--- src/rtl/seg7_capture.sv ---
// seg7_capture
//   Receive side of a multiplexed 4-digit 7-segment display. Watches the
//   active-low SEGMENT/DIG scan, waits for each newly enabled digit to
//   settle, samples and decodes its segment pattern to ASCII, and publishes
//   a digit only after CONFIRM consecutive identical samples.
//
// Ports
//   CLK          system clock, rising edge
//   RST_N        asynchronous active-low reset
//   SEGMENT[7:0] active-low segments {dp,g,f,e,d,c,b,a}
//   DIG[3:0]     active-low digit enables, DIG[0] -> DATA1
//   DATA1..DATA4 decoded ASCII per digit (blank = 8'h20)
//   DP[3:0]      decimal point per digit, DP[0] -> DATA1
//   CHANGED      one-cycle pulse when any published DATAn/DP value changes
//   STALE        no sample taken for TIMEOUT_CYC cycles
//   ERR          sticky, more than one DIG bit seen low
//
// Build option
//   SEG7_CAPTURE_DP_EN : capture the decimal point with each digit. When not
//   defined SEGMENT[7] is ignored and DP is tied low.
//
// state  | meaning
// IDLE   | no single digit enabled (all high or multi-hot)
// SETTLE | one digit enabled, waiting SETTLE_CYC cycles
// SAMPLE | one-cycle sample/decode/confirm of the latched digit
// HOLD   | sample done, waiting for DIG to move off this digit
module seg7_capture #(
  parameter int SETTLE_CYC  = 4,
  parameter int CONFIRM     = 2,
  parameter int TIMEOUT_CYC = 1000
) (
  input  logic       CLK,
  input  logic       RST_N,
  input  logic [7:0] SEGMENT,
  input  logic [3:0] DIG,
  output logic [7:0] DATA1,
  output logic [7:0] DATA2,
  output logic [7:0] DATA3,
  output logic [7:0] DATA4,
  output logic [3:0] DP,
  output logic       CHANGED,
  output logic       STALE,
  output logic       ERR
);

  localparam logic [1:0] IDLE   = 2'd0;
  localparam logic [1:0] SETTLE = 2'd1;
  localparam logic [1:0] SAMPLE = 2'd2;
  localparam logic [1:0] HOLD   = 2'd3;

  localparam int              TW          = $clog2(TIMEOUT_CYC + 1);
  localparam logic [7:0]      SETTLE_LAST = 8'(SETTLE_CYC - 1);
  localparam logic [3:0]      CONF_MAX    = 4'(CONFIRM);
  localparam logic [TW-1:0]   TMO_MAX     = TW'(TIMEOUT_CYC);

  logic [7:0]    seg_m, seg_s;
  logic [3:0]    dig_m, dig_s;
  logic [1:0]    state;
  logic [7:0]    settle_cnt;
  logic [1:0]    dig_idx;
  logic [TW-1:0] tmo_cnt;
  logic [7:0]    cand_chr [4];
  logic [3:0]    cand_dp;
  logic [3:0]    cand_cnt [4];
  logic [7:0]    data_q [4];
  logic [3:0]    dp_q;
  logic          changed_q;
  logic          err_q;

  logic [3:0]    dig_low;
  logic          any_low, one_hot, multi_hot;
  logic [1:0]    new_idx;
  logic [7:0]    samp_chr;
  logic          samp_dp;
  logic          samp_match;
  logic [3:0]    samp_cnt;
  logic          publish;

  function automatic logic [7:0] decode(input logic [6:0] p);
    case (p)
      7'h3F: decode = "0";
      7'h06: decode = "1";
      7'h5B: decode = "2";
      7'h4F: decode = "3";
      7'h66: decode = "4";
      7'h6D: decode = "5";
      7'h7D: decode = "6";
      7'h07: decode = "7";
      7'h7F: decode = "8";
      7'h6F: decode = "9";
      7'h77: decode = "A";
      7'h7C: decode = "b";
      7'h39: decode = "C";
      7'h5E: decode = "d";
      7'h79: decode = "E";
      7'h71: decode = "F";
      7'h40: decode = "-";
      7'h00: decode = " ";
      default: decode = "?";
    endcase
  endfunction

  // Synchronisers reset to the inactive level so reset never looks multi-hot.
  always_ff @(posedge CLK or negedge RST_N) begin
    if (!RST_N) begin
      seg_m <= 8'hFF;
      seg_s <= 8'hFF;
      dig_m <= 4'hF;
      dig_s <= 4'hF;
    end else begin
      seg_m <= SEGMENT;
      seg_s <= seg_m;
      dig_m <= DIG;
      dig_s <= dig_m;
    end
  end

  assign dig_low   = ~dig_s;
  assign any_low   = |dig_low;
  assign one_hot   = any_low && ((dig_low & (dig_low - 4'd1)) == 4'd0);
  assign multi_hot = any_low && !one_hot;

  always_comb begin
    new_idx = 2'd0;
    case (dig_low)
      4'b0010: new_idx = 2'd1;
      4'b0100: new_idx = 2'd2;
      4'b1000: new_idx = 2'd3;
      default: new_idx = 2'd0;
    endcase
  end

`ifdef SEG7_CAPTURE_DP_EN
  assign samp_dp = ~seg_s[7];
  assign DP      = dp_q;
`else
  logic unused_dp_bit;
  assign unused_dp_bit = seg_s[7];
  assign samp_dp       = 1'b0;
  assign DP            = 4'b0000;
`endif

  assign samp_chr   = decode(~seg_s[6:0]);
  assign samp_match = (samp_chr == cand_chr[dig_idx]) && (samp_dp == cand_dp[dig_idx]);
  assign samp_cnt   = !samp_match                      ? 4'd1 :
                      (cand_cnt[dig_idx] >= CONF_MAX)  ? CONF_MAX :
                                                         cand_cnt[dig_idx] + 4'd1;
  assign publish    = (state == SAMPLE) && (samp_cnt == CONF_MAX) &&
                      ({samp_chr, samp_dp} != {data_q[dig_idx], dp_q[dig_idx]});

  always_ff @(posedge CLK or negedge RST_N) begin
    if (!RST_N) begin
      state      <= IDLE;
      settle_cnt <= 8'd0;
      dig_idx    <= 2'd0;
    end else begin
      case (state)
        IDLE: begin
          if (one_hot) begin
            state      <= SETTLE;
            dig_idx    <= new_idx;
            settle_cnt <= 8'd0;
          end
        end
        SETTLE: begin
          if (!one_hot) begin
            state <= IDLE;
          end else if (new_idx != dig_idx) begin
            dig_idx    <= new_idx;
            settle_cnt <= 8'd0;
          end else if (settle_cnt == SETTLE_LAST) begin
            state <= SAMPLE;
          end else begin
            settle_cnt <= settle_cnt + 8'd1;
          end
        end
        SAMPLE: state <= HOLD;
        default: begin
          if (!one_hot) begin
            state <= IDLE;
          end else if (new_idx != dig_idx) begin
            state      <= SETTLE;
            dig_idx    <= new_idx;
            settle_cnt <= 8'd0;
          end
        end
      endcase
    end
  end

  // Candidates clear to 8'h00, which no pattern decodes to, so the first
  // sample of every digit always starts a fresh confirm run.
  always_ff @(posedge CLK or negedge RST_N) begin
    if (!RST_N) begin
      for (int i = 0; i < 4; i++) begin
        cand_chr[i] <= 8'h00;
        cand_cnt[i] <= 4'd0;
        data_q[i]   <= 8'h20;
      end
      cand_dp   <= 4'b0000;
      dp_q      <= 4'b0000;
      changed_q <= 1'b0;
    end else begin
      if (state == SAMPLE) begin
        cand_chr[dig_idx] <= samp_chr;
        cand_dp[dig_idx]  <= samp_dp;
        cand_cnt[dig_idx] <= samp_cnt;
        if (publish) begin
          data_q[dig_idx] <= samp_chr;
          dp_q[dig_idx]   <= samp_dp;
        end
      end
      changed_q <= publish;
    end
  end

  // A sample clears the timeout in the same edge it would otherwise expire.
  always_ff @(posedge CLK or negedge RST_N) begin
    if (!RST_N) begin
      tmo_cnt <= '0;
      err_q   <= 1'b0;
    end else begin
      if (state == SAMPLE)
        tmo_cnt <= '0;
      else if (tmo_cnt != TMO_MAX)
        tmo_cnt <= tmo_cnt + TW'(1);
      err_q <= err_q | multi_hot;
    end
  end

  assign DATA1   = data_q[0];
  assign DATA2   = data_q[1];
  assign DATA3   = data_q[2];
  assign DATA4   = data_q[3];
  assign CHANGED = changed_q;
  assign STALE   = (tmo_cnt == TMO_MAX);
  assign ERR     = err_q;

endmodule

--- config.mk ---
export PLATFORM = asap7
export DESIGN_NAME = seg7_capture
export DESIGN_NICKNAME = d
export VERILOG_FILES = /design/src/rtl/seg7_capture.sv
export SDC_FILE = /design/constraint.sdc
export NUM_CORES = 1
export LEC_CHECK = 0
export ABC_AREA = 1
export BUFFER_PORTS_ARGS = -buffer_cell BUFx2_ASAP7_75t_R
export CORE_MARGIN = 1.2
export CORE_UTILIZATION = 55
export CORNER = WC
export DETAILED_ROUTE_END_ITERATION = 10
export PLACE_DENSITY_LB_ADDON = 0.05
export RECOVER_POWER = 25
export SLEW_MARGIN = 20
export SYNTH_ARGS = -nofsm -noshare
export SYNTH_HDL_FRONTEND = slang
export SYNTH_SLANG_ARGS = --single-unit
--- constraint.sdc ---
# times in ps, capacitances in fF
create_clock -name CLK -period 632 [get_ports CLK]
set_input_delay 0 -clock CLK [delete_from_list [all_inputs] [get_ports CLK]]
set_output_delay 0 -clock CLK [all_outputs]
set_load 3 [all_outputs]
After elaboration in Yosys (flattened, before gate mapping)
Index checks and enable logic that the tools add are counted.
W data, S select, Z words.
{"block": "op_classes", "eq_ne": 34, "n_lt_le_gt_ge": 5, "bitwise_logic": 10, "muxes": 46, "addsub": 4, "n_reduce_logical": 19}
{"cell": "$pmux W7 S18", "count": 1}
{"cell": "$eq A7 B7 Y1 const B", "count": 13}
{"cell": "$mux W8", "count": 11}
{"cell": "$bwmux W32", "count": 2}
{"cell": "$bmux W8 S2", "count": 2}
{"cell": "$pmux W8 S3", "count": 1}
{"cell": "$mux W10", "count": 2}
{"cell": "$mux W4", "count": 5}
{"cell": "$mux W2", "count": 9}
{"cell": "$bwmux W16", "count": 1}
{"cell": "$demux W8 S2", "count": 1}
{"cell": "$eq A7 B3 Y1 const B", "count": 2}
{"cell": "$eq A7 B6 Y1 const B", "count": 2}
{"cell": "$and A4 B4 Y4", "count": 3}
{"cell": "$pmux W2 S3", "count": 2}
{"cell": "$add A10 B1 Y10 const B", "count": 1}
{"cell": "$eq A10 B10 Y1 const B", "count": 1}
{"cell": "$ne A10 B10 Y1 const B", "count": 1}
{"cell": "$ne A3 B3 Y1 const B", "count": 3}
{"cell": "$ne A9 B9 Y1", "count": 1}
{"cell": "$add A8 B1 Y8 const B", "count": 1}
{"cell": "$bmux W4 S2", "count": 1}
{"cell": "$demux W4 S2", "count": 1}
{"cell": "$eq A4 B2 Y1 const B", "count": 2}
{"cell": "other kinds (36)", "count": 49}
{"block": "totals", "regBits": 134, "out_inout_bits": 39}

Logic depth before layout (Yosys ltp)
Gate-level depths: netlist of run 1.
{"block": "logic_depth", "depth_word": 11, "mapped_depth": 19, "depth_no_buf": 16}

Worst setup path after synthesis of run 1
OpenSTA, ideal clock, no wires.
{"block": "synth_timing", "kind": "reg-to-reg", "start": "register seg_s[0]", "end": "register data_q, in the netlist DATA2[1]", "path_buffers": 2, "slack_ps": -30.4, "setup_ps": 36.4, "period_less_slack_ps": 662.4, "path_stages_with_launch": 16, "arrival_time_ps": 626.1, "required_ps": 595.6, "path_cell_list": "DFFASRHQNx1 BUFx6f NAND2x2 NOR2x2 NAND2x1 NAND2x1 NOR2x1 NAND2x1 OAI21x1 XNOR2x2 NAND3x1 NOR2x1 NOR2x1 BUFx3 NAND3x1 NAND2x2"}
{"block": "synth_between", "elab_chain_len": 10, "word_cells_on_any_way": 29}
{"item": "start, declared", "line_no": "56", "rtl": "logic [7:0] seg_m, seg_s;"}
{"item": "start signal, assigned", "line_no": "112", "rtl": "seg_s <= seg_m;"}
{"item": "$not A7 Y7 (*)", "line_no": "143", "rtl": "assign samp_chr = decode(~seg_s[6:0]);"}
{"item": "$eq A7 B7 Y1 (tied with other cells)", "line_no": "80", "rtl": "case (p)"}
{"item": "$pmux W7 S18 (*)", "line_no": "80"}
{"item": "$eq A8 B8 Y1", "line_no": "144", "rtl": "assign samp_match = (samp_chr == cand_chr[dig_idx]) && (samp_dp == cand_dp[dig_idx]);"}
{"item": "$logic_and A1 B1 Y1", "line_no": "144"}
{"item": "$mux W4", "line_no": "145", "rtl": "assign samp_cnt = !samp_match ? 4'd1 :"}
{"item": "$eq A4 B2 Y1", "line_no": "148", "rtl": "assign publish = (state == SAMPLE) && (samp_cnt == CONF_MAX) &&"}
{"item": "$logic_and A1 B1 Y1 (2 in series)", "line_no": "148"}
{"item": "$reduce_and A2 Y1 (no source line)"}
{"item": "end signal, assigned by index", "line_no": "209", "rtl": "data_q[dig_idx] <= samp_chr;"}
{"item": "end, declared", "line_no": "65", "rtl": "logic [7:0] data_q [4];"}
Every way passes the cells marked *; elsewhere a longest branch is shown, timed or not.
A chain may end at the register's enable or synchronous reset.

Worst setup path after layout of run 1
{"block": "layout_timing", "start": "register seg_s[0]", "end": "register data_q, in the netlist DATA1[0]"}
The elaborated chain is that of the path after synthesis.

==> results of run 1 <==
==> repair_timing <==
| action | in CTS | in global routing |
|---|---|---|
| pin swaps | 45 | 10 |
| hold buffers | 59 | 2 |
| setup buffers | 2 | 3 |
| endpoints found under the hold margin | 76 | 2 |
| gates cloned | 4 | 0 |
| endpoints found under the setup margin | 35 | 41 |
==> worst paths after layout <==
| path | startpoint | endpoint | slack (ps) | cells after the start |
|---|---|---|---|---|
| setup / recovery | seg_s[0] | DATA1[0] | -19 | 16 |
| hold reg to reg | seg_m[0] | seg_s[0] | 61 | 1 |
| max in group asynchronous | RST_N | dig_m[1] | 307 | 5 |
| hold / removal | SEGMENT[3] | seg_m[3] | 5 | 6 |
| setup reg to reg | seg_s[0] | DATA1[0] | -19 | 16 |
| min in group asynchronous | RST_N | dig_idx[1] | 11 | 5 |
==> registers in the layout, summed over array words and instances, names as in the netlist, 4 cells and up <==
| signal | cells |
|---|---|
| cand_chr | 28 |
| tmo_cnt | 10 |
| cand_cnt | 8 |
| settle_cnt | 8 |
| DATA1 | 7 |
| DATA2 | 7 |
| DATA3 | 7 |
| DATA4 | 7 |
| seg_m | 7 |
| seg_s | 7 |
| cand_dp | 4 |
| dig_m | 4 |
| dig_s | 4 |
| dp_q | 4 |
==> critical path, delay by kind of cell, from the launching register on <==
| kind | cells | cell delay (ps) |
|---|---|---|
| buffers and inverters | 4 | 160 |
| DFF | 1 | 97 |
| and+or+nand+nor | 12 | 351 |
==> cells in the mapped netlist (2+ instances only) <==
cell	number
INVx3	3
AOI21x1	19
INVx2	8
AOI211x1	2
XOR2x2	9
AND2x2	18
AO21x1	55
AO221x1	2
XNOR2x2	4
BUFx3	4
NOR2x2	8
DFFASRHQNx1	118
INVx1	113
OA21x2	14
AO22x1	6
AOI22x1	15
AND5x1	2
BUFx6f	8
AND2x4	2
OA211x2	2
NAND3x1	39
OR3x1	8
NOR3x1	7
NOR2x1	97
OR2x2	2
OAI21x1	43
AND3x1	16
NAND2x1	75
NAND2x2	42
BUFx12f	3
BUFx2	29
==> placed cells by master (no fill, tap or decap), types with 4 or more instances in the layout <==
cell type / n
TIEHIx1: 118
AO21x1: 55
INVx2: 9
XNOR2x2: 4
OA21x2: 14
NOR3x1: 7
BUFx10: 17
XOR2x2: 9
INVx4: 6
BUFx2: 146
AOI22x1: 15
NAND2x1: 71
BUFx3: 10
NAND3x1: 37
OR3x1: 8
NOR2x1: 92
OAI21x1: 43
AND3x1: 16
AND2x2: 17
NAND2x2: 46
TIELOx1: 8
NOR2x2: 13
AO22x1: 6
DFFASRHQNx1: 118
AOI21x1: 19
INVx1: 112
BUFx6f: 25
==> through the flow <==
step	hold slack [ps]	utilization	total power, W	cell area (µm²)
final	5.22	0.698	0.000666	134
after global routing	0.217	0.698	0.000690	134
after CTS	0.416	0.695	0.000667	134
after detailed placement	6.90	0.635	0.000470	122
after global placement	6.73	0.635	0.000466	122
after floorplan	-42.8	-	0.000425	114
==> layer usage <==
| layer | global-route usage | up-vias | wire [µm] |
|---|---|---|---|
| M6 | 0 | 0 | 0 |
| M5 | 0.0286 | 0 | 70 |
| M3 | 0.232 | 404 | 1200 |
| M4 | 0.0195 | 67 | 171 |
| M1 | - | 2873 | - |
| M2 | 0.223 | 4217 | 752 |
| M7 | 0 | - | 0 |
==> power by group <==
group          switching [W]  internal [W]  total, W
sequential         0.0000261      0.000179  0.000205
clock              0.0000866      0.000104  0.000190
combinational       0.000153      0.000117  0.000271
==> cells by family after synthesis <==
group                     after synthesis  synth area share
xor gates and xnor gates               14            0.0208
DFF                                   118             0.411
other                                   2          0.000804
and+or+nand+nor                       317             0.314
buffers and inverters                 168            0.0924
AOI/OAI and AO/OA                     159             0.160
==> layout make-up <==
type	instances	area, µm²
clock buffer	18	3.57
clock inverter	14	2.07
fill	968	58.2
inverter	124	5.67
multi-input combinational	490	54.7
sequential	118	44.7
tap	102	2.97
tie	126	5.51
timing repair buffer	181	15.2
==> flow_summary.json, run 1 <==
{
  "skew_ps": 11.1,
  "diodes": 0,
  "hpwlAfterDp_um": 1580,
  "synthArstFlopShare": 1.00,
  "die_y_um": 16.5,
  "drc": 0,
  "grt_pass1_vias": 7288,
  "cp-end-kind": "flop",
  "synth_seq_cells": 118,
  "outcome": "finished with violations",
  "wl_per_cell_um": 1.87,
  "violations": "slew limit, setup timing",
  "setup_violations": 32,
  "yosys.area.top_type_share": 0.411,
  "p_per_area_mw_per_mm2": 4960,
  "stdcell_count": 1173,
  "finalHoldViolations": 0,
  "ys.flop_type": "DFFASRHQNx1",
  "portBuffers": 43,
  "core.rowCount": 51,
  "ys_types": 36,
  "area_growth_pct": 23.6,
  "cts_root_buf": "BUFx4",
  "yosysTopAreaCell": "DFFASRHQNx1",
  "synth_area_um2": 109,
  "cts_buffer_depth": 2,
  "worstSetupPathType": "reg2reg",
  "hold_class": "in2reg",
  "coreArea_um2": 193,
  "clock_sinks": 118,
  "start_util": 0.565,
  "fin_tns_setup_ps": -435,
  "clock.fmax_mhz": 1540,
  "layout_setup_ws_ps": -18.5,
  "yosysWarningCount": 1,
  "syn_avg_cell_area_um2": 0.140,
  "layout-drive-gt1-share": 0.315,
  "yosys-top-cells-area": "DFFASRHQNx1 (41%), NOR2x1 (7.8%), NAND2x1 (6.0%)",
  "cts_tree": "built",
  "crit_chain": "BUFx6f > NAND2x2 > NOR2x2 > NAND2x2 > NAND2x1 > NOR2x1 > BUFx3 > NAND2x2 > BUFx3 > OR3x1 > NAND3x1 > NOR2x1 > NOR2x2 > BUFx3 > NAND3x1 > NAND2x2",
  "fin_nets": 1072,
  "gp_congestion": 0.579,
  "cp.arrival_ps": 739,
  "critPathMaxStageDelay_ps": 97,
  "clk_latency_ps": 126,
  "grt_usage": 0.104,
  "rsz0062_at_grt": "yes",
  "die_area_um2": 271,
  "critPathLaunchType": "flop",
  "cts_max_level": 4,
  "ys_seq_area_frac": 0.411,
  "fin_crit_sh": 1.03,
  "io_pins": 53,
  "worstMarginPinSlew_ps": 505,
  "path_common_cell": "NAND2x2",
  "ant_nets": 0,
  "vias_per_cell": 6.45,
  "dieWidth_um": 16.5,
  "first_pass_iters": 3,
  "num_vias": 7561,
  "cap_violations": 0,
  "routed_wirelength_um": 2200,
  "netlist_instances": 778,
  "dp.cells": 1071,
  "numCtsBuffers": 17,
  "pre_cts_slack_ps": -18.3,
  "clkTransAtPathRegs_ps": 24,
  "dr.first_iter.drc_count": 151,
  "worstPathRequired_ps": 721,
  "relSlewSlack": -0.579,
  "leakagePower_nw": 1460,
  "overflow": 0,
  "grt_pass1_wl_um": 3580,
  "cp_max_fo": 6,
  "ir_worst_vdd_v": 0.00231,
  "fin_crit_ps": 651,
  "grt_max_degree": 66,
  "maxSlewViolCount": 66,
  "critPathSlowestCell": "DFFASRHQNx1"
}
No activity file was read; power rests on OpenSTA's default activity.
==> run 2, diff against run 1 <==
- clock period: 632 -> 540 ps (I/O delays scaled with it)
==> run 2 against run 1 <==
The run still ends with slew limit, setup timing unresolved. Clock skew down 2.9 ps. Clock-buffer cell count rose by 3. First-iteration DRC count decreased by 23%. Wire length up 1.3%. Hold slack improved by 2.4 ps. Critical endpoint is now DATA4[5]. Largest cell class unchanged.
==> flow_summary.json, run 2 (synthesis results as in run 1) <==
{
  "outcome": "finished with violations",
  "violations": "slew limit, setup timing",
  "p_comb_frac": 0.422,
  "largest_reg_flops": 28,
  "m4WireLength_um": 191,
  "p_per_area_mw_per_mm2": 5750,
  "gp_congestion": 0.562,
  "p_sw_frac": 0.386,
  "cp-end-kind": "flop",
  "fin_nets": 1096,
  "fin_crit_sh": 1.19,
  "grt_pass1_vias": 7414,
  "clk_latency_ps": 123,
  "busiest_layer": "M3",
  "die_y_um": 16.5,
  "die_area_um2": 271,
  "cap_violations": 0,
  "hold_depth": 6,
  "ir_worst_vdd_v": 0.00206,
  "clkTransAtPathRegs_ps": 23,
  "top_regs": "cand_chr (28), tmo_cnt (10)",
  "hold_class": "in2reg",
  "path_common_cell": "NAND2x2",
  "overflow": 0,
  "m2_length_um": 761,
  "critPathSlowestCell": "DFFASRHQNx1",
  "grt_max_degree": 70,
  "placed_cell_area_um2": 124,
  "diodes": 0,
  "numCtsBuffers": 17,
  "p_clk_frac": 0.270,
  "leakagePower_nw": 1510,
  "start_util": 0.565,
  "critical_path.top_delay_family": "simple AND/OR/NAND/NOR gates",
  "r2r.worst_path.cells": 18,
  "utilization": 0.704,
  "stdcell_area_um2": 136,
  "layout-drive-gt1-share": 0.331,
  "coreArea_um2": 193,
  "setup_violations": 41,
  "clock.fmax_mhz": 1550,
  "fin_crit_ps": 643,
  "use_m2": 0.229,
  "rsz0062_at_grt": "yes",
  "fin_tns_setup_ps": -3854,
  "power.internal_w": 0.000477,
  "grt_usage": 0.106,
  "wl_per_cell_um": 1.86,
  "cts_tree": "built",
  "critPathLaunchType": "flop",
  "portBuffers": 43,
  "path_depth": 18,
  "hold-worst-slack_ps": 7.61,
  "grt_use_m4": 0.0271,
  "worstMarginPinSlew_ps": 548,
  "mostFrequentLayoutCell": "BUFx2",
  "layout_setup_ws_ps": -103,
  "io_pins": 53,
  "cp_max_fo": 15,
  "dr.first_iter.drc_count": 117,
  "power_frac_seq": 0.308,
  "routed_wirelength_um": 2230,
  "area_growth_pct": 24.7,
  "maxSlewViolCount": 70,
  "cp_num_buf_inv": 4,
  "regMostFlops": "cand_chr",
  "worstSetupPathType": "reg2reg",
  "cts_max_level": 4,
  "dieWidth_um": 16.5,
  "critPathMaxStageDelay_ps": 94,
  "first_pass_iters": 4,
  "finalHoldViolations": 0,
  "cts_root_buf": "BUFx4",
  "crit_chain": "BUFx6f > INVx4 > NAND2x2 > NOR2x2 > NAND2x2 > NAND2x1 > NOR2x1 > NAND2x2 > OAI21x1 > BUFx3 > XNOR2x2 > NOR2x2 > NAND2x2 > NOR2x2 > NAND2x2 > BUFx12f > OAI21x1 > NAND2x2",
  "core.rowCount": 51,
  "drc": 0,
  "worstPathRequired_ps": 627,
  "relSlewSlack": -0.714,
  "ant_nets": 0,
  "num_vias": 7534,
  "m3_length_um": 1220,
  "hpwlAfterDp_um": 1590,
  "cts_buffer_depth": 2,
  "cp.arrival_ps": 731,
  "layout_common_cells": "BUFx2 (168), DFFASRHQNx1 (118), TIEHIx1 (118)",
  "grt_pass1_wl_um": 3650,
  "p_switching_w": 0.000300,
  "skew_ps": 8.17,
  "clock_sinks": 118,
  "vias_per_cell": 6.30,
  "totalPowerFinal_w": 0.000779,
  "grt_util_m3": 0.237
}
run 2: stage by stage:
step / std cells / worst slack (ps)
finish: 1196 / -103
global route: 1196 / -126
CTS: 1193 / -99.1
detailed placement: 1091 / -106
global placement: 1091 / -95.0
floorplan: 902 / -113
run 2: power groups by stage:
stage               combinational, W  clock [W]  sequential [W]
floorplan                   0.000261          0        0.000238
global placement            0.000311          0        0.000242
detailed placement          0.000314          0        0.000243
CTS                         0.000327   0.000212        0.000240
global route                0.000345   0.000220        0.000242
finish                      0.000329   0.000210        0.000240
run 2: final timing paths:
path | start | slack, ps | endpoint
min in group asynchronous | RST_N | 52 | cand_chr[2]
max in group asynchronous | RST_N | 168 | dig_s[2]
worst max-delay path | seg_s[3] | -103 | DATA4[5]
worst min register to register | seg_m[6] | 62 | seg_s[6]
worst max register to register | seg_s[3] | -103 | DATA4[5]
worst min-delay path | DIG[3] | 8 | dig_m[3]
run 2: layout make-up:
type,instances,area [µm²]
flip-flops and latches,118,44.7
inverters,124,5.64
fillers,996,57.0
repair buffers,205,17.1
clock inverters,10,0.889
clock buffers,21,3.89
well taps,102,2.97
multi-input cells,490,54.8
tie cells,126,5.51
run 2: routing by layer:
layer,share of wire,vias up
M7,0,-
M6,0,0
M5,0.022,0
M4,0.086,54
M3,0.55,402
M2,0.34,4156
M1,-,2922
run 2: what timing repair did:
action,4_1_cts,5_1_grt
hold endpoints to repair,80,2
setup endpoints to repair,41,49
hold buffers,60,1
pin swaps,5,5
setup buffers,8,4
cloned,3,0
run 2: worst register-to-register path, stage delays in order (launching register included):
cell and delay, ps:
DFFASRHQNx1 94, BUFx6f 43, INVx4 16, NAND2x2 20, NOR2x2 29, NAND2x2 19
NAND2x1 23, NOR2x1 27, NAND2x2 35, OAI21x1 31, BUFx3 38, XNOR2x2 47
NOR2x2 20, NAND2x2 23, NOR2x2 21, NAND2x2 30, BUFx12f 39, OAI21x1 28
NAND2x2 27
==> run 3, diff against run 2 <==
- CELL_PAD_IN_SITES_DETAIL_PLACEMENT: default -> 1
- CELL_PAD_IN_SITES_GLOBAL_PLACEMENT: default -> 1
- CORE_MARGIN: 1.2 -> default
- CORE_UTILIZATION: 55 -> 45
==> run 3 against run 2 <==
Design area is 2.4% higher. Highest routed layer unchanged. Fmax down 0.72%. Flip-flop and latch count stayed put. The flow still finishes with violations (slew limit, setup timing). Via count increased by 2.3%.
==> flow_summary.json, run 3 (synthesis results as in run 1) <==
{
  "m2_length_um": 920,
  "p_clk_frac": 0.278,
  "p_sw_frac": 0.393,
  "fin_tns_setup_ps": -3809,
  "area_growth_pct": 27.7,
  "grt_pass1_wl_um": 3950,
  "power.internal_w": 0.000483,
  "cp_max_fo": 14,
  "p_per_area_mw_per_mm2": 5750,
  "critPathLaunchType": "flop",
  "clkTransAtPathRegs_ps": 23,
  "core.rowCount": 57,
  "mostFrequentLayoutCell": "BUFx2",
  "p_comb_frac": 0.421,
  "hpwlAfterDp_um": 1750,
  "routed_wirelength_um": 2500,
  "pre_cts_slack_ps": -112,
  "crit_chain": "BUFx3 > NAND2x2 > NOR2x2 > NAND2x1 > NAND2x1 > NOR2x1 > BUFx3 > NAND2x2 > BUFx3 > OR3x1 > NAND3x1 > NOR2x1 > NOR2x2 > BUFx12f > NAND3x1 > NAND2x2",
  "outcome": "finished with violations",
  "critPathMaxStageDelay_ps": 101,
  "cts_tree": "built",
  "clk_latency_ps": 123,
  "critical_path.top_delay_family": "simple AND/OR/NAND/NOR gates",
  "leakagePower_nw": 1550,
  "fin_crit_ps": 648,
  "layout-drive-gt1-share": 0.354,
  "dieWidth_um": 17.5,
  "die_y_um": 17.5,
  "p_switching_w": 0.000314,
  "top_regs": "cand_chr (28), tmo_cnt (10)",
  "regArea_um2": 44.7,
  "relSlewSlack": -0.265,
  "highest_layer": "M5",
  "clock.fmax_mhz": 1540,
  "fin_nets": 1109,
  "worstPathRequired_ps": 628,
  "rsz0062_at_grt": "yes",
  "ant_nets": 0,
  "largest_reg_flops": 28,
  "first_pass_iters": 3,
  "stdcell_count": 1222,
  "gp_congestion": 0.613,
  "hold_class": "in2reg",
  "dp.cells": 1107,
  "grt_max_degree": 46,
  "m4WireLength_um": 151,
  "r2r.worst_path.cells": 16,
  "layout_setup_ws_ps": -108,
  "worstSetupPathType": "reg2reg",
  "diodes": 0,
  "maxSlewViolCount": 46,
  "dr.first_iter.drc_count": 168,
  "layout_common_cells": "BUFx2 (163), DFFASRHQNx1 (118), TIEHIx1 (118)",
  "grt_usage": 0.102,
  "cp_num_buf_inv": 4,
  "m3_length_um": 1380,
  "worstMarginPinSlew_ps": 405,
  "overflow": 0,
  "cp-end-kind": "flop",
  "violations": "slew limit, setup timing",
  "num_vias": 7704,
  "cts_max_level": 4,
  "numCtsBuffers": 17,
  "critPathSlowestCell": "DFFASRHQNx1",
  "vias_per_cell": 6.30,
  "path_depth": 16,
  "regMostFlops": "cand_chr",
  "clock_sinks": 118,
  "coreArea_um2": 239,
  "io_pins": 53,
  "hold_depth": 6,
  "cts_root_buf": "BUFx4",
  "cap_violations": 0,
  "portBuffers": 43,
  "multi_input_area_um2": 56.1,
  "cp.arrival_ps": 736,
  "wl_per_cell_um": 2.05,
  "start_util": 0.456,
  "fillCellCount": 1731,
  "setup_violations": 41,
  "die_area_um2": 308,
  "hold-worst-slack_ps": 7.92,
  "fin_crit_sh": 1.20,
  "drc": 0,
  "finalHoldViolations": 0,
  "power_frac_seq": 0.301,
  "cts_buffer_depth": 2,
  "ir_worst_vdd_v": 0.00246,
  "skew_ps": 7.93,
  "grt_pass1_vias": 7676
}
-- run 3: changes by cell type in the layout (fill, tap and decap cells not counted), moves of 5 or more --
| cell | change |
|---|---|
| NAND3x1 | -5 |
| NAND3x2 | +5 |
| BUFx6f | +5 |
| BUFx3 | +10 |
| NAND2x1 | -5 |
| NAND2x2 | +6 |
| BUFx2 | -5 |
-- run 3: worst register-to-register path: stages (launching register included) --
cell	delay (ps)
DFFASRHQNx1	101
BUFx3	47
NAND2x2	28
NOR2x2	30
NAND2x1	27
NAND2x1	19
NOR2x1	29
BUFx3	37
NAND2x2	15
BUFx3	31
OR3x1	50
NAND3x1	34
NOR2x1	33
NOR2x2	35
BUFx12f	42
NAND3x1	35
NAND2x2	20
-- run 3: path summary, 6_finish.rpt --
kind	from	slack [ps]	to
min	SEGMENT[3]	8	seg_m[3]
min reg2reg	seg_m[3]	63	seg_s[3]
max	seg_s[4]	-108	DATA3[6]
max in group asynchronous	RST_N	234	cand_chr[18]
max reg2reg	seg_s[4]	-108	DATA3[6]
min in group asynchronous	RST_N	54	tmo_cnt[7]
-- run 3: metal layers --
metal / global-route usage / vias to the layer above
M7: 0 / -
M6: 0 / 0
M5: 0.0185 / 0
M4: 0.0216 / 65
M3: 0.235 / 280
M2: 0.219 / 4414
M1: - / 2945
-- run 3: what timing repair did --
action / in CTS / in global routing
cloned: 1 / 1
pin swaps: 9 / 13
setup buffers: 9 / 11
endpoints found under the hold margin: 75 / 0
setup endpoints to repair: 42 / 48
hold buffers: 62 / 0
-- run 3: metrics by stage --
step                cell area (µm²)   util  total power, W
finish                          139  0.582        0.000798
global route                    139  0.582        0.000829
global placement                125  0.524        0.000554
CTS                             137  0.573        0.000793
floorplan                       115      -        0.000499
detailed placement              125  0.524        0.000561
-- run 3: cell type report --
cell class,count,area share
multi-input combinational,491,0.404
sequential,118,0.322
inverter,124,0.0409
tap,114,0.0239
clock inverter,12,0.00976
tie,126,0.0397
timing repair buffer,217,0.132
clock buffer,20,0.0280
-- run 3: power by group through the flow --
stage	registers, W	clock network (W)	logic, W
3_3_place_gp	0.000243	0	0.000311
4_1_cts	0.000241	0.000224	0.000328
6_report	0.000240	0.000222	0.000336
5_1_grt	0.000243	0.000232	0.000354
3_5_place_dp	0.000244	0	0.000316
2_1_floorplan	0.000238	0	0.000261
